File: config.mk
export PLATFORM = asap7
export DESIGN_NAME = axil_reg_bank_flat
export DESIGN_NICKNAME = d
export VERILOG_FILES = /design/src/rtl/axil_reg_bank_if.sv /design/src/rtl/axil_reg_bank.sv /design/src/flat_wrapper.sv
export SDC_FILE = /design/constraint.sdc
export NUM_CORES = 1
export LEC_CHECK = 0
export BUFFER_PORTS_ARGS = -buffer_cell BUFx2_ASAP7_75t_R
export CAP_MARGIN = 10
export CORE_ASPECT_RATIO = 1.2
export CORE_MARGIN = 2.5
export CORE_UTILIZATION = 45
export CORNER = TC
export CTS_CLUSTER_SIZE = 20
export DETAILED_ROUTE_END_ITERATION = 7
export PLACE_DENSITY_LB_ADDON = 0.1
export SYNTH_ARGS = -nofsm -noshare
export SYNTH_HDL_FRONTEND = slang
export SYNTH_SLANG_ARGS = --single-unit
File: constraint.sdc
# times in ps, capacitances in fF
create_clock -name aclk -period 484 [get_ports aclk]
set_input_delay 48.4 -clock aclk [delete_from_list [all_inputs] [get_ports aclk]]
set_output_delay 48.4 -clock aclk [all_outputs]
set_load 1 [all_outputs]
File: src/rtl/axil_reg_bank_if.sv
// AXI4-Lite bus bundle used between the FrontPanel-to-AXI-Lite master and
// the register bank.
//   aw*  write address channel     w*  write data channel
//   b*   write response channel    ar* read address channel
//   r*   read data channel
// Modports: master drives addresses/data/ready-for-response, slave drives
// the ready/valid/response signals.
interface axil_reg_bank_if;
  logic [31:0] awaddr;
  logic        awvalid;
  logic        awready;
  logic [31:0] wdata;
  logic [3:0]  wstrb;
  logic        wvalid;
  logic        wready;
  logic [1:0]  bresp;
  logic        bvalid;
  logic        bready;
  logic [31:0] araddr;
  logic        arvalid;
  logic        arready;
  logic [31:0] rdata;
  logic [1:0]  rresp;
  logic        rvalid;
  logic        rready;

  modport master (
    output awaddr, awvalid, wdata, wstrb, wvalid, bready, araddr, arvalid, rready,
    input  awready, wready, bresp, bvalid, arready, rdata, rresp, rvalid
  );

  modport slave (
    input  awaddr, awvalid, wdata, wstrb, wvalid, bready, araddr, arvalid, rready,
    output awready, wready, bresp, bvalid, arready, rdata, rresp, rvalid
  );
endinterface

File: src/rtl/axil_reg_bank.sv
// AXI4-Lite slave register bank.
// NUM_RW read/write control registers followed by NUM_RO read-only status
// registers, 32 bits each, starting at BASE_ADDR. Accesses outside the map
// complete with SLVERR. One outstanding write and one outstanding read; the
// two channels are independent.
// Ports:
//   aclk, aresetn  clock, asynchronous active-low reset
//   s_axil         AXI4-Lite slave port (axil_reg_bank_if.slave)
//   reg_out        R/W register contents, reg i at [32i+31:32i]
//   reg_wr_pulse   bit i high for one cycle after an OKAY write to reg i
//   reg_in         RO register sources, same packing as reg_out
module axil_reg_bank #(
  parameter int unsigned NUM_RW    = 8,
  parameter int unsigned NUM_RO    = 8,
  parameter logic [31:0] BASE_ADDR = 32'h0000_0000,
  parameter logic [31:0] RW_RESET  = 32'h0000_0000
) (
  input  logic                   aclk,
  input  logic                   aresetn,
  axil_reg_bank_if.slave         s_axil,
  output logic [NUM_RW*32-1:0]   reg_out,
  output logic [NUM_RW-1:0]      reg_wr_pulse,
  input  logic [NUM_RO*32-1:0]   reg_in
);

  localparam logic [1:0] RESP_OKAY   = 2'b00;
  localparam logic [1:0] RESP_SLVERR = 2'b10;

  typedef enum logic [1:0] {
    TGT_RW,
    TGT_RO,
    TGT_OOM
  } tgt_e;

  // Word index relative to the bank base; byte-lane bits are dropped.
  function automatic logic [31:0] addr_idx(input logic [31:0] addr);
    return (addr - BASE_ADDR) >> 2;
  endfunction

  function automatic tgt_e addr_tgt(input logic [31:0] addr);
    if (addr < BASE_ADDR)                    return TGT_OOM;
    else if (addr_idx(addr) < NUM_RW)          return TGT_RW;
    else if (addr_idx(addr) < NUM_RW + NUM_RO) return TGT_RO;
    return TGT_OOM;
  endfunction

  logic [31:0] regs [NUM_RW];

  // Write-path state
  logic        aw_full, w_full;
  logic        awready_q, wready_q;
  logic [31:0] aw_addr_q;
  logic [31:0] w_data_q;
  logic [3:0]  w_strb_q;
  logic        bvalid_q;
  logic [1:0]  bresp_q;

  // Read-path state
  logic        arready_q;
  logic        rvalid_q;
  logic [31:0] rdata_q;
  logic [1:0]  rresp_q;

  logic        aw_hs, w_hs, b_hs, commit;
  logic        aw_full_nxt, w_full_nxt;
  logic [31:0] wr_idx;
  tgt_e        wr_tgt;

  logic        ar_hs, r_hs, rvalid_nxt;
  logic [31:0] rd_idx;
  tgt_e        rd_tgt;
  logic [31:0] rd_data;

  assign s_axil.awready = awready_q;
  assign s_axil.wready  = wready_q;
  assign s_axil.bvalid  = bvalid_q;
  assign s_axil.bresp   = bresp_q;
  assign s_axil.arready = arready_q;
  assign s_axil.rvalid  = rvalid_q;
  assign s_axil.rdata   = rdata_q;
  assign s_axil.rresp   = rresp_q;

  for (genvar g = 0; g < NUM_RW; g++) begin : g_reg_out
    assign reg_out[32*g +: 32] = regs[g];
  end

  // Ready flags are registered copies of the next holding state so they
  // read 0 in reset and rise on the first edge after release.
  always_comb begin
    aw_hs       = s_axil.awvalid & awready_q;
    w_hs        = s_axil.wvalid & wready_q;
    b_hs        = bvalid_q & s_axil.bready;
    commit      = aw_full & w_full & ~bvalid_q;
    aw_full_nxt = b_hs ? 1'b0 : (aw_full | aw_hs);
    w_full_nxt  = b_hs ? 1'b0 : (w_full | w_hs);
    wr_idx      = addr_idx(aw_addr_q);
    wr_tgt      = addr_tgt(aw_addr_q);
  end

  always_ff @(posedge aclk or negedge aresetn) begin
    if (!aresetn) begin
      aw_full      <= 1'b0;
      w_full       <= 1'b0;
      awready_q    <= 1'b0;
      wready_q     <= 1'b0;
      aw_addr_q    <= '0;
      w_data_q     <= '0;
      w_strb_q     <= '0;
      bvalid_q     <= 1'b0;
      bresp_q      <= RESP_OKAY;
      reg_wr_pulse <= '0;
      for (int unsigned i = 0; i < NUM_RW; i++) regs[i] <= RW_RESET;
    end else begin
      aw_full      <= aw_full_nxt;
      w_full       <= w_full_nxt;
      awready_q    <= ~aw_full_nxt;
      wready_q     <= ~w_full_nxt;
      reg_wr_pulse <= '0;
      if (aw_hs) aw_addr_q <= s_axil.awaddr;
      if (w_hs) begin
        w_data_q <= s_axil.wdata;
        w_strb_q <= s_axil.wstrb;
      end
      if (commit) begin
        bvalid_q <= 1'b1;
        bresp_q  <= (wr_tgt == TGT_RW) ? RESP_OKAY : RESP_SLVERR;
        if (wr_tgt == TGT_RW) begin
          for (int unsigned i = 0; i < NUM_RW; i++) begin
            if (wr_idx == i) begin
              reg_wr_pulse[i] <= 1'b1;
              for (int unsigned b = 0; b < 4; b++) begin
                if (w_strb_q[b]) regs[i][8*b +: 8] <= w_data_q[8*b +: 8];
              end
            end
          end
        end
      end else if (b_hs) begin
        bvalid_q <= 1'b0;
      end
    end
  end

  // Read data mux works on the live register array, so a read landing on
  // the same edge as a write commit returns the pre-write value.
  always_comb begin
    ar_hs      = s_axil.arvalid & arready_q;
    r_hs       = rvalid_q & s_axil.rready;
    rvalid_nxt = ar_hs ? 1'b1 : (r_hs ? 1'b0 : rvalid_q);
    rd_idx     = addr_idx(s_axil.araddr);
    rd_tgt     = addr_tgt(s_axil.araddr);
    rd_data    = '0;
    for (int unsigned i = 0; i < NUM_RW; i++) begin
      if (rd_tgt == TGT_RW && rd_idx == i) rd_data = regs[i];
    end
    for (int unsigned j = 0; j < NUM_RO; j++) begin
      if (rd_tgt == TGT_RO && rd_idx == NUM_RW + j) rd_data = reg_in[32*j +: 32];
    end
  end

  always_ff @(posedge aclk or negedge aresetn) begin
    if (!aresetn) begin
      arready_q <= 1'b0;
      rvalid_q  <= 1'b0;
      rdata_q   <= '0;
      rresp_q   <= RESP_OKAY;
    end else begin
      rvalid_q  <= rvalid_nxt;
      arready_q <= ~rvalid_nxt;
      if (ar_hs) begin
        rdata_q <= rd_data;
        rresp_q <= (rd_tgt == TGT_OOM) ? RESP_SLVERR : RESP_OKAY;
      end
    end
  end

endmodule

File: src/flat_wrapper.sv
// flat-port wrapper written by rule: the top's interface ports become plain ports
module axil_reg_bank_flat 
#(
  parameter int unsigned NUM_RW    = 8,
  parameter int unsigned NUM_RO    = 8,
  parameter logic [31:0] BASE_ADDR = 32'h0000_0000,
  parameter logic [31:0] RW_RESET  = 32'h0000_0000
)
  (aclk, aresetn, reg_out, reg_wr_pulse, reg_in, s_axil_awaddr, s_axil_awvalid, s_axil_wdata, s_axil_wstrb, s_axil_wvalid, s_axil_bready, s_axil_araddr, s_axil_arvalid, s_axil_rready, s_axil_awready, s_axil_wready, s_axil_bresp, s_axil_bvalid, s_axil_arready, s_axil_rdata, s_axil_rresp, s_axil_rvalid);
  axil_reg_bank_if s_axil_i ();
  input  logic aclk;
  input  logic aresetn;
  output logic [NUM_RW*32-1:0] reg_out;
  output logic [NUM_RW-1:0] reg_wr_pulse;
  input  logic [NUM_RO*32-1:0] reg_in;
  input wire logic [$bits(s_axil_i.awaddr)-1:0] s_axil_awaddr;
  input wire logic [$bits(s_axil_i.awvalid)-1:0] s_axil_awvalid;
  input wire logic [$bits(s_axil_i.wdata)-1:0] s_axil_wdata;
  input wire logic [$bits(s_axil_i.wstrb)-1:0] s_axil_wstrb;
  input wire logic [$bits(s_axil_i.wvalid)-1:0] s_axil_wvalid;
  input wire logic [$bits(s_axil_i.bready)-1:0] s_axil_bready;
  input wire logic [$bits(s_axil_i.araddr)-1:0] s_axil_araddr;
  input wire logic [$bits(s_axil_i.arvalid)-1:0] s_axil_arvalid;
  input wire logic [$bits(s_axil_i.rready)-1:0] s_axil_rready;
  output wire logic [$bits(s_axil_i.awready)-1:0] s_axil_awready;
  output wire logic [$bits(s_axil_i.wready)-1:0] s_axil_wready;
  output wire logic [$bits(s_axil_i.bresp)-1:0] s_axil_bresp;
  output wire logic [$bits(s_axil_i.bvalid)-1:0] s_axil_bvalid;
  output wire logic [$bits(s_axil_i.arready)-1:0] s_axil_arready;
  output wire logic [$bits(s_axil_i.rdata)-1:0] s_axil_rdata;
  output wire logic [$bits(s_axil_i.rresp)-1:0] s_axil_rresp;
  output wire logic [$bits(s_axil_i.rvalid)-1:0] s_axil_rvalid;
  assign s_axil_i.awaddr = s_axil_awaddr;
  assign s_axil_i.awvalid = s_axil_awvalid;
  assign s_axil_i.wdata = s_axil_wdata;
  assign s_axil_i.wstrb = s_axil_wstrb;
  assign s_axil_i.wvalid = s_axil_wvalid;
  assign s_axil_i.bready = s_axil_bready;
  assign s_axil_i.araddr = s_axil_araddr;
  assign s_axil_i.arvalid = s_axil_arvalid;
  assign s_axil_i.rready = s_axil_rready;
  assign s_axil_awready = s_axil_i.awready;
  assign s_axil_wready = s_axil_i.wready;
  assign s_axil_bresp = s_axil_i.bresp;
  assign s_axil_bvalid = s_axil_i.bvalid;
  assign s_axil_arready = s_axil_i.arready;
  assign s_axil_rdata = s_axil_i.rdata;
  assign s_axil_rresp = s_axil_i.rresp;
  assign s_axil_rvalid = s_axil_i.rvalid;
  axil_reg_bank #(.NUM_RW(NUM_RW), .NUM_RO(NUM_RO), .BASE_ADDR(BASE_ADDR), .RW_RESET(RW_RESET)) u_core (.aclk(aclk), .aresetn(aresetn), .s_axil(s_axil_i), .reg_out(reg_out), .reg_wr_pulse(reg_wr_pulse), .reg_in(reg_in));
endmodule
==> run summary, run 1 <==
Floorplanning
- **Die Wd** 28.7 um
- **Core Box Area** 663 um2
- **row cnt** 104
- **IO Count** 668
- **die footprint** 959 um2
- **Die H** 33.4 um
- **starting density of the core** 0.457

Route
- **number of design-rule violations left by the first detailed-router iteration** 821
- **detailed-route via count** 28,200
- **remaining number of nets flagged by the antenna check after routing** 0
- **detailed-routed wire length on M4** 2260 um
- **first-pass iteration count of the detailed router** 6
- **M2 wire length** 3970 um
- **final wirelength** 12,600 um
- **routed wl M3** 5790 um
- **per-cell routed wire length** 3.54 um
- **detailed-route DRC error count** 0
- **via density per instance** 7.93

STA
- **worst clock skew** 11.5 ps
- **measured slew at the worst slew-check pin** 259 ps
- **number of setup violations in the final report** 0
- **final period demand of the worst path** 423 ps
- **Pins Over Slew Limit** 0
- **highest clock rate** 2360 MHz
- **share of the clock period used by the worst path** 0.874
- **RSZ-0062 raised after global routing** no
- **number of endpoints with negative hold slack in the final report** 0
- **worst rel slew slack** 0.189
- **setup_tns** 0 ps

Cells and area
- **FILL cells** 3,660
- **area growth from synthesis to final layout** 28.9%
- **share of cells above drive strength 1** 0.424
- **number of nets in the finished design** 3,708
- **diode count** 0
- **Util after Layout** 0.589
- **FF/Latch Area** 141 um2
- **multi-input gate area in the final layout** 136 um2

Clock network
- **TritonCTS clock tree** done
- **buffer cell driving the clock tree root** BUFx8_ASAP7_75t_R
- **post-CTS setup buffer count** 0
- **post-CTS clock slew at the launch and capture registers of the worst setup and hold paths** 17 ps
- **Clock Tree Buf Depth** 3
- **clock buffers created by TritonCTS** 22
- **Sink Count** 371
- **number of levels in the clock H-tree** 1
- **clock latency on the worst-skew pair** 96 ps
- **Post-CTS Hold Fix Bufs** 190

Status
- **run status** finished, final reports clean

Logic synthesis
- **dominant register cell in the synthesized netlist** DFFASRHQNx1_ASAP7_75t_R
- **number of standard cells after synthesis** 2,183
- **Synth area leaders** DFFASRHQNx1_ASAP7_75t_R, OA21x2_ASAP7_75t_R, NAND2x1_ASAP7_75t_R, INVx1_ASAP7_75t_R, AO21x1_ASAP7_75t_R
- **fraction of post-synthesis cell area in the top cell type by area** 0.464
- **cell accounting for the most synthesized area** DFFASRHQNx1_ASAP7_75t_R
- **Yosys warning count** 1
- **distinct cell type count after synthesis** 41
- **proportion of synthesized flip-flops having asynchronous set or reset** 1.00
- **Seq cells post-synth** 371
- **average cell area after synthesis** 0.139 um2
- **Post-Syn Area** 303 um2
- **sequential-to-total area share from yosys stat** 0.464

Global route
- **grt ovf** 0
- **global-route wire length before repair** 16,900 um
- **pin count of the biggest net entering global routing** 104
- **total routing usage reported by global routing** 0.149
- **vias in the first global route** 23,200

Critical path
- **cell repeated most along the worst path** AND4x1_ASAP7_75t_R
- **endpoint required time on the critical path** 554 ps
- **kind of critical path** reg -> reg
- **critical path launch point type** flop
- **CP Data Arrival Time** 493 ps
- **slowest cell on the critical path** NOR2x1_ASAP7_75t_R
- **highest fanout seen on the critical path** 16
- **worst reg-to-reg path cell count** 7
- **Crit. End Element** flop
- **crit-path max cell delay** 80 ps
- **Critical Path, Cell by Cell** AND4x1 > AND5x1 > AND4x1 > AND2x2 > NAND2x1 > NOR2x1 > OA21x2

Power
- **pwr dens** 5170 nW/um2
- **maximum vdd drop** 3050 uV
- **Leakage Power** 339 nW

Run
- **Max Cap Violations** 0

Place
- **count of input and output buffers** 661
- **final estimated routing congestion in global placement** 0.657
- **half-perimeter wire length after detailed placement** 10,200 um

Hold path
- **worst hold path class** in -> async

## sequential cells by signal, indices dropped and copies added (netlist names)
name and flops:
u_core.reg_out 256, u_core.reg_wr_pulse 8, u_core.w_data_q 32, u_core.aw_addr_q 30
u_core.s_axil.awready 1, u_core.s_axil.wready 1, u_core.s_axil.rdata 32, u_core.s_axil.rresp 1
u_core.s_axil.rvalid 1, u_core.w_strb_q 4, u_core.s_axil.bresp 1, u_core.s_axil.arready 1
u_core.aw_full 1, u_core.w_full 1, u_core.s_axil.bvalid 1
## synthesized netlist by cell type, types with 4 or more instances
cell / number
AO32x1_ASAP7_75t_R: 13
AND2x2_ASAP7_75t_R: 28
OA222x2_ASAP7_75t_R: 6
OA21x2_ASAP7_75t_R: 328
NAND2x1_ASAP7_75t_R: 283
INVx1_ASAP7_75t_R: 333
OR4x1_ASAP7_75t_R: 51
AOI22x1_ASAP7_75t_R: 9
OR3x1_ASAP7_75t_R: 52
AND3x1_ASAP7_75t_R: 28
OA22x2_ASAP7_75t_R: 38
AO21x1_ASAP7_75t_R: 118
AND4x1_ASAP7_75t_R: 15
OA211x2_ASAP7_75t_R: 30
NOR2x1_ASAP7_75t_R: 116
AND5x1_ASAP7_75t_R: 21
AOI21x1_ASAP7_75t_R: 9
DFFASRHQNx1_ASAP7_75t_R: 371
OR5x1_ASAP7_75t_R: 15
AO221x1_ASAP7_75t_R: 54
NOR3x1_ASAP7_75t_R: 5
OR2x2_ASAP7_75t_R: 18
OAI22x1_ASAP7_75t_R: 23
AO22x1_ASAP7_75t_R: 14
OA31x2_ASAP7_75t_R: 4
OAI21x1_ASAP7_75t_R: 21
BUFx3_ASAP7_75t_R: 12
AO222x2_ASAP7_75t_R: 11
BUFx2_ASAP7_75t_R: 138
## critical path, delay by kind of cell (launching register included)
kind / cells / cell delay, ps
and+or+nand+nor: 6 / 277
DFF: 1 / 70
AOI/OAI and AO/OA: 1 / 44
## cell families (layout without fill, tap and decap cells)
logic type,after synthesis,after routing,share of synthesized area
buffers and inverters,486,1282,0.0861
AND/OR/NAND/NOR,636,636,0.192
other,2,373,0.000289
flip-flops,371,371,0.464
AO/OA/AOI/OAI,688,688,0.257
## per-layer routing
| layer | global-route usage | vias up | part of all wire |
|---|---|---|---|
| M5 | 0.0361 | 10 | 0.043 |
| M2 | 0.310 | 15500 | 0.32 |
| M3 | 0.298 | 2898 | 0.46 |
| M7 | 0.00151 | - | 0.0012 |
| M6 | 0 | 4 | 0.00032 |
| M4 | 0.0843 | 423 | 0.18 |
| M1 | - | 9352 | - |
## layout make-up
type,instances,share of cell area
clock buffers,29,0.0197
inverters,333,0.0373
multi-input cells,1324,0.349
repair buffers,920,0.177
tie cells,373,0.0418
well taps,208,0.0155
flip-flops and latches,371,0.360
## cell usage in the layout, fill, tap and decap left out, types with 28 or more instances in the layout
| master | instances |
|---|---|
| AND2x2_ASAP7_75t_R | 28 |
| AND3x1_ASAP7_75t_R | 28 |
| AO21x1_ASAP7_75t_R | 118 |
| AO221x1_ASAP7_75t_R | 54 |
| BUFx2_ASAP7_75t_R | 852 |
| BUFx3_ASAP7_75t_R | 59 |
| DFFASRHQNx1_ASAP7_75t_R | 371 |
| INVx1_ASAP7_75t_R | 333 |
| NAND2x1_ASAP7_75t_R | 283 |
| NOR2x1_ASAP7_75t_R | 116 |
| OA211x2_ASAP7_75t_R | 30 |
| OA21x2_ASAP7_75t_R | 328 |
| OA22x2_ASAP7_75t_R | 38 |
| OR3x1_ASAP7_75t_R | 52 |
| OR4x1_ASAP7_75t_R | 51 |
| TIEHIx1_ASAP7_75t_R | 371 |
## metrics by stage
step | cell area (um2) | hold slack, ps | power [W] | instances | worst slack, ps
floorplan | 319 | 27.2 | 0.00122 | 2554 | 93.6
global placement | 369 | 57.3 | 0.00133 | 3339 | 18.3
detailed placement | 369 | 57.9 | 0.00134 | 3339 | 17.1
CTS | 390 | 0.163 | 0.00201 | 3558 | 61.2
global route | 390 | 0.865 | 0.00207 | 3558 | 55.2
finish | 390 | 5.94 | 0.00202 | 3558 | 60.8
## power breakdown
part / switching [W] / leakage, nW / internal (W)
logic: 0.000206 / 272 / 0.000205
registers: 0.000250 / 54.8 / 0.000711
clock network: 0.000315 / 11.9 / 0.000331
## path summary, 6_finish.rpt
check / startpoint / end / slack (ps)
max in group asynchronous: aresetn / u_core.reg_out[68]$_DFFE_PN0P_ / 384
worst min-delay path: aresetn / u_core.reg_out[10]$_DFFE_PN0P_ / 6
worst max register to register: u_core.aw_addr_q[26]$_DFFE_PN0P_ / u_core.reg_out[229]$_DFFE_PN0P_ / 61
worst min register to register: u_core.s_axil.bresp[1]$_DFFE_PN0P_ / u_core.s_axil.bresp[1]$_DFFE_PN0P_ / 61
min in group aclk: s_axil_wdata[25] / u_core.w_data_q[25]$_DFFE_PN0P_ / 7
worst max-delay path: u_core.aw_addr_q[26]$_DFFE_PN0P_ / u_core.reg_out[229]$_DFFE_PN0P_ / 61
No activity file was read; power rests on OpenSTA's default activity.
==> run 2: changes to the inputs <==
--- a/config.mk
+++ b/config.mk
@@ -7,7 +7,7 @@
 export LEC_CHECK = 0
 export BUFFER_PORTS_ARGS = -buffer_cell BUFx2_ASAP7_75t_R
 export CAP_MARGIN = 10
-export CORE_ASPECT_RATIO = 1.2
+export CORE_ASPECT_RATIO = 1.4
 export CORE_MARGIN = 2.5
 export CORE_UTILIZATION = 45
 export CORNER = TC
==> run summary, run 2 (same netlist as run 1, synthesis figures left out) <==
Status
- **run status** finished, final reports clean

Global route
- **global-route wire length before repair** 16,900 um
- **total routing usage reported by global routing** 0.147
- **grt ovf** 0
- **vias in the first global route** 23,400
- **pin count of the biggest net entering global routing** 85

Floorplanning
- **Die Wd** 26.9 um
- **IO Count** 668
- **row cnt** 112
- **Core Box Area** 661 um2
- **die footprint** 961 um2
- **starting density of the core** 0.458
- **Die H** 35.7 um

Run
- **Max Cap Violations** 0

Hold path
- **worst hold path class** in -> reg
- **hold path startpoint** reg_in[112]
- **worst hold stages** 4
- **end point of the worst hold path** u_core.s_axil.rdata[16]$_DFFE_PN0P_

Clock network
- **Clock Tree Buf Depth** 3
- **TritonCTS clock tree** done
- **clock buffers created by TritonCTS** 22
- **post-CTS setup buffer count** 0
- **buffer cell driving the clock tree root** BUFx8_ASAP7_75t_R
- **Sink Count** 371
- **number of levels in the clock H-tree** 1
- **post-CTS clock slew at the launch and capture registers of the worst setup and hold paths** 17 ps
- **clock latency on the worst-skew pair** 97 ps

Critical path
- **end of the worst register-to-register path** u_core.reg_out[5]$_DFFE_PN0P_
- **CP Data Arrival Time** 489 ps
- **endpoint required time on the critical path** 553 ps
- **setup slack of the most critical reg-to-reg path** 65 ps
- **kind of critical path** reg -> reg
- **critical path launch point type** flop
- **critical register-to-register path startpoint** u_core.aw_addr_q[10]$_DFFE_PN0P_
- **highest fanout seen on the critical path** 16
- **Crit. End Element** flop
- **worst reg-to-reg path cell count** 7

STA
- **highest clock rate** 2380 MHz
- **measured slew at the worst slew-check pin** 254 ps
- **number of endpoints with negative hold slack in the final report** 0
- **share of the clock period used by the worst path** 0.866
- **worst clock skew** 11.6 ps
- **RSZ-0062 raised after global routing** no
- **final period demand of the worst path** 419 ps
- **number of setup violations in the final report** 0
- **worst rel slew slack** 0.207
- **Pins Over Slew Limit** 0
- **setup_tns** 0 ps

Route
- **final wirelength** 12,500 um
- **detailed-route DRC error count** 0
- **detailed-routed wire length on M4** 2270 um
- **topmost layer with routed signal wires** M6
- **remaining number of nets flagged by the antenna check after routing** 0
- **detailed-route via count** 27,500
- **routed wl M3** 5680 um
- **per-cell routed wire length** 3.48 um
- **M2 wire length** 3910 um
- **via density per instance** 7.70
- **first-pass iteration count of the detailed router** 4
- **number of design-rule violations left by the first detailed-router iteration** 663

Power
- **maximum vdd drop** 3200 uV
- **Leakage Power** 338 nW
- **pwr dens** 5120 nW/um2
- **PnR Total Power** 0.00200 W

Cells and area
- **number of nets in the finished design** 3,708
- **max FFs per register** 256
- **most common cell after layout, fill and taps aside** BUFx2_ASAP7_75t_R
- **area growth from synthesis to final layout** 28.9%
- **share of cells above drive strength 1** 0.424
- **diode count** 0
- **FILL cells** 3,728
- **most frequent cells in the layout** BUFx2_ASAP7_75t_R, DFFASRHQNx1_ASAP7_75t_R, TIEHIx1_ASAP7_75t_R, INVx1_ASAP7_75t_R, OA21x2_ASAP7_75t_R

Place
- **count of input and output buffers** 661
- **half-perimeter wire length after detailed placement** 10,100 um
- **final estimated routing congestion in global placement** 0.614

[run 2: changes by cell type in the layout (fill, tap and decap cells not counted), sizes merged]
cell / change
BUF: -2
INV: +1
[run 2: worst max-delay path, stage by stage (launching register included)]
cell	delay [ps]
DFFASRHQNx1_ASAP7_75t_R	77
AND4x1_ASAP7_75t_R	37
AND5x1_ASAP7_75t_R	43
AND4x1_ASAP7_75t_R	43
AND2x2_ASAP7_75t_R	36
NAND2x1_ASAP7_75t_R	28
NOR2x1_ASAP7_75t_R	77
OA21x2_ASAP7_75t_R	44
[run 2: area by class of cell]
class / count / area [um2] / share of cell area
tie cells: 373 / 16.3 / 0.0418
repair buffers: 920 / 68.8 / 0.176
clock inverters: 1 / 0.0729 / 0.000187
well taps: 224 / 6.53 / 0.0167
inverters: 333 / 14.6 / 0.0373
multi-input cells: 1324 / 136 / 0.349
flip-flops and latches: 371 / 141 / 0.360
clock buffers: 27 / 7.33 / 0.0188
[run 2: layer usage]
layer / vias to the layer above / global-route usage
M7: - / 0
M6: 0 / 0
M5: 4 / 0.0396
M4: 348 / 0.0903
M3: 2649 / 0.290
M2: 15200 / 0.303
M1: 9351 / -
[run 2: metrics by stage]
| step | hold slack, ps | util | instance area [um2] | setup slack, ps | std cells |
|---|---|---|---|---|---|
| final | 3.95 | 0.590 | 390 | 64.7 | 3573 |
| after global routing | 0.0546 | 0.590 | 390 | 56.1 | 3573 |
| after CTS | 0.363 | 0.590 | 390 | 65.8 | 3571 |
| after detailed placement | 57.1 | 0.558 | 369 | 17.7 | 3354 |
| after global placement | 57.3 | 0.558 | 369 | 22.6 | 3354 |
| after floorplan | 27.2 | - | 319 | 93.6 | 2554 |
[run 2: how the worst max path moves through the flow]
| stage | from | end | slack [ps] | cells past startpoint |
|---|---|---|---|---|
| after floorplan | s_axil_araddr[7] | u_core.s_axil.rdata[23]$_DFFE_PN0P_ | 94 | 10 |
| after detailed placement | s_axil_araddr[20] | u_core.s_axil.rdata[30]$_DFFE_PN0P_ | 18 | 10 |
| after global routing | u_core.aw_addr_q[12]$_DFFE_PN0P_ | u_core.reg_out[7]$_DFFE_PN0P_ | 56 | 7 |
| after CTS | u_core.aw_addr_q[10]$_DFFE_PN0P_ | u_core.reg_out[5]$_DFFE_PN0P_ | 66 | 7 |
| after global placement | s_axil_araddr[20] | u_core.s_axil.rdata[8]$_DFFE_PN0P_ | 23 | 9 |
| final | u_core.aw_addr_q[10]$_DFFE_PN0P_ | u_core.reg_out[5]$_DFFE_PN0P_ | 65 | 7 |
[run 2: repair_timing]
action                                  in CTS  in global routing
hold buffers                               189                  2
endpoints found under the setup margin       0                  0
endpoints found under the hold margin      154                  1
[run 2: power breakdown]
part           internal, W  switching (W)  leakage, nW  total, W
clock network     0.000318       0.000313         11.5  0.000630
registers         0.000711       0.000251         54.8  0.000961
logic             0.000204       0.000205          272  0.000409
==> run 3: changes to the inputs <==
--- a/config.mk
+++ b/config.mk
@@ -5,6 +5,7 @@
 export SDC_FILE = /design/constraint.sdc
 export NUM_CORES = 1
 export LEC_CHECK = 0
+export ABC_AREA = 1
 export BUFFER_PORTS_ARGS = -buffer_cell BUFx2_ASAP7_75t_R
 export CAP_MARGIN = 10
 export CORE_ASPECT_RATIO = 1.4
@@ -14,6 +15,7 @@
 export CTS_CLUSTER_SIZE = 20
 export DETAILED_ROUTE_END_ITERATION = 7
 export PLACE_DENSITY_LB_ADDON = 0.1
+export REMOVE_ABC_BUFFERS = 1
 export SYNTH_ARGS = -nofsm -noshare
 export SYNTH_HDL_FRONTEND = slang
 export SYNTH_SLANG_ARGS = --single-unit
==> run summary, run 3 <==
Logic synthesis
- **adder-cell area share of the yosys netlist** 0
- **sequential-to-total area share from yosys stat** 0.464
- **distinct cell type count after synthesis** 38
- **cell accounting for the most synthesized area** DFFASRHQNx1_ASAP7_75t_R
- **Post-Syn Area** 303 um2
- **Seq cells post-synth** 371
- **proportion of synthesized flip-flops having asynchronous set or reset** 1.00
- **dominant register cell in the synthesized netlist** DFFASRHQNx1_ASAP7_75t_R
- **synthesized-area fraction occupied by xor and xnor cells** 0
- **synth cell count leaders** AO21x1_ASAP7_75t_R, INVx1_ASAP7_75t_R, NOR2x1_ASAP7_75t_R
- **complex-gate fraction of the synthesized area** 0.260
- **average cell area after synthesis** 0.134 um2
- **Synth area leaders** DFFASRHQNx1_ASAP7_75t_R, AO21x1_ASAP7_75t_R, NOR2x1_ASAP7_75t_R, INVx1_ASAP7_75t_R, AOI21x1_ASAP7_75t_R
- **simple logic cell fraction of the synthesized area** 0.190
- **cell with the most instances after synthesis** AO21x1_ASAP7_75t_R
- **Yosys warning count** 1
- **dominant combinational cell family by area after synthesis** compound AO/OA/AOI/OAI gates
- **number of standard cells after synthesis** 2,262
- **fraction of post-synthesis cell area in the top cell type by area** 0.464

Cells and area
- **number of cells in the finished layout apart from fillers** 3,732
- **share of cells above drive strength 1** 0.314
- **Util after Layout** 0.595
- **most frequent cells in the layout** BUFx2_ASAP7_75t_R, AO21x1_ASAP7_75t_R, INVx1_ASAP7_75t_R, NOR2x1_ASAP7_75t_R
- **Non-Filler Cell Area, Final** 397 um2
- **most common cell after layout, fill and taps aside** BUFx2_ASAP7_75t_R
- **number of nets in the finished design** 3,866
- **max FFs per register** 256
- **FILL cells** 3,749
- **diode count** 0
- **area growth from synthesis to final layout** 30.9%

Global route
- **global-route wire length before repair** 17,900 um
- **total routing usage reported by global routing** 0.157
- **vias in the first global route** 24,800
- **grt ovf** 0
- **pin count of the biggest net entering global routing** 67

Critical path
- **highest fanout seen on the critical path** 16
- **Crit. End Element** flop
- **setup slack of the most critical reg-to-reg path** 75 ps
- **kind of critical path** in -> reg
- **endpoint required time on the critical path** 557 ps
- **critical path launch point type** input port
- **end of the worst register-to-register path** u_core.reg_out[20]$_DFFE_PN0P_
- **critical register-to-register path startpoint** u_core.aw_addr_q[9]$_DFFE_PN0P_
- **CP Data Arrival Time** 484 ps
- **worst reg-to-reg path cell count** 10

Route
- **detailed-route via count** 28,400
- **per-cell routed wire length** 3.55 um
- **final wirelength** 13,300 um
- **via density per instance** 7.60
- **first-pass iteration count of the detailed router** 5
- **remaining number of nets flagged by the antenna check after routing** 0
- **detailed-route DRC error count** 0
- **number of design-rule violations left by the first detailed-router iteration** 638

Power
- **switching power** 0.000720 W
- **sequential cell fraction of total power** 0.407
- **combinational cell fraction of total power** 0.271
- **pwr dens** 4920 nW/um2
- **switching share of total power** 0.369
- **maximum vdd drop** 3750 uV
- **internal power contribution** 0.00123 W
- **Leakage Power** 337 nW
- **Clk pwr share** 0.322

Place
- **final estimated routing congestion in global placement** 0.640
- **half-perimeter wire length after detailed placement** 10,400 um
- **count of input and output buffers** 661
- **DP Worst Slack** 18.9 ps
- **total instance count after detailed placement** 3,492
- **Cell Area, Placed** 374 um2

STA
- **RSZ-0062 raised after global routing** no
- **number of setup violations in the final report** 0
- **share of the clock period used by the worst path** 0.848
- **Pins Over Slew Limit** 0
- **final period demand of the worst path** 411 ps
- **number of endpoints with negative hold slack in the final report** 0
- **measured slew at the worst slew-check pin** 208 ps
- **highest clock rate** 2440 MHz
- **setup_tns** 0 ps
- **worst rel slew slack** 0.350
- **final setup slack of the worst path** 73.3 ps
- **worst clock skew** 10.6 ps

Status
- **run status** finished, final reports clean

Hold path
- **worst hold path class** in -> async

Clock network
- **post-CTS setup buffer count** 0
- **buffer cell driving the clock tree root** BUFx8_ASAP7_75t_R
- **clock latency on the worst-skew pair** 95 ps
- **Sink Count** 371
- **Clock Tree Buf Depth** 3
- **post-CTS clock slew at the launch and capture registers of the worst setup and hold paths** 16 ps
- **number of levels in the clock H-tree** 1
- **TritonCTS clock tree** done
- **clock buffers created by TritonCTS** 22

Floorplanning
- **Core Box Area** 667 um2
- **die footprint** 962 um2
- **starting density of the core** 0.455
- **Die Wd** 26.9 um
- **Die H** 35.7 um
- **IO Count** 668
- **row cnt** 113

Run
- **Max Cap Violations** 0

==> run 3: power by group through the flow <==
stage	clock, W	combinational, W	sequential (W)
4_1_cts	0.000627	0.000520	0.000795
2_1_floorplan	0	0.000321	0.000797
5_1_grt	0.000652	0.000552	0.000801
3_3_place_gp	0	0.000478	0.000807
6_report	0.000629	0.000529	0.000796
3_5_place_dp	0	0.000482	0.000809
==> run 3: per-layer routing <==
layer	vias up	GRT usage	wire length, um
M3	2803	0.313	6090
M6	0	0.000629	5
M4	456	0.0832	2310
M1	9587	-	-
M7	-	0	0
M2	15500	0.316	3970
M5	2	0.0574	873
==> run 3: logic make-up (layout without fill, tap and decap cells) <==
family,Yosys count,in the layout
and+or+nand+nor,628,628
AOI/OAI and AO/OA,752,752
other,2,373
buffers and inverters,509,1382
DFF,371,371
==> run 3: through the flow <==
step	power (W)	hold WS, ps
2_1_floorplan	0.00112	27.2
3_3_place_gp	0.00129	56.3
3_5_place_dp	0.00129	56.7
4_1_cts	0.00194	0.217
5_1_grt	0.00200	0.175
6_report	0.00195	4.37
==> run 3: area by class of cell <==
class | instances | area, um2 | share of cell area
sequential | 371 | 141 | 0.354
tie | 373 | 16.3 | 0.0411
multi-input combinational | 1380 | 137 | 0.344
inverter | 399 | 17.6 | 0.0443
tap | 226 | 6.59 | 0.0166
timing repair buffer | 956 | 72.1 | 0.182
clock buffer | 26 | 7.26 | 0.0183
clock inverter | 1 | 0.0875 | 0.000220
==> run 3: worst max path at each step <==
stage / from / end / cells after the start
after floorplan: s_axil_araddr[28] / u_core.s_axil.rdata[29]$_DFFE_PN0P_ / 15
after global placement: s_axil_araddr[23] / u_core.s_axil.rdata[6]$_DFFE_PN0P_ / 14
after detailed placement: s_axil_araddr[9] / u_core.s_axil.rdata[28]$_DFFE_PN0P_ / 13
after CTS: u_core.aw_addr_q[9]$_DFFE_PN0P_ / u_core.reg_out[237]$_DFFE_PN0P_ / 8
after global routing: s_axil_araddr[21] / u_core.s_axil.rdata[25]$_DFFE_PN0P_ / 18
final: s_axil_araddr[16] / u_core.s_axil.rdata[25]$_DFFE_PN0P_ / 18
==> run 3: repair_timing <==
action,4_1_cts,5_1_grt
setup endpoints to repair,0,0
endpoints found under the hold margin,163,0
hold buffers,213,0
==> run 3: critical path, stage by stage <==
cell and delay, ps:
BUFx2_ASAP7_75t_R 15, NOR2x1_ASAP7_75t_R 20, NAND2x2_ASAP7_75t_R 25, NOR2x2_ASAP7_75t_R 29
INVx2_ASAP7_75t_R 22, NOR2x2_ASAP7_75t_R 29, NAND3x2_ASAP7_75t_R 40, INVx4_ASAP7_75t_R 28
NAND2x2_ASAP7_75t_R 28, INVx3_ASAP7_75t_R 37, AO21x1_ASAP7_75t_R 37, AOI21x1_ASAP7_75t_R 20
OAI21x1_ASAP7_75t_R 18, NAND3x1_ASAP7_75t_R 17, OAI21x1_ASAP7_75t_R 12, BUFx2_ASAP7_75t_R 20
NAND2x1_ASAP7_75t_R 9, BUFx2_ASAP7_75t_R 19
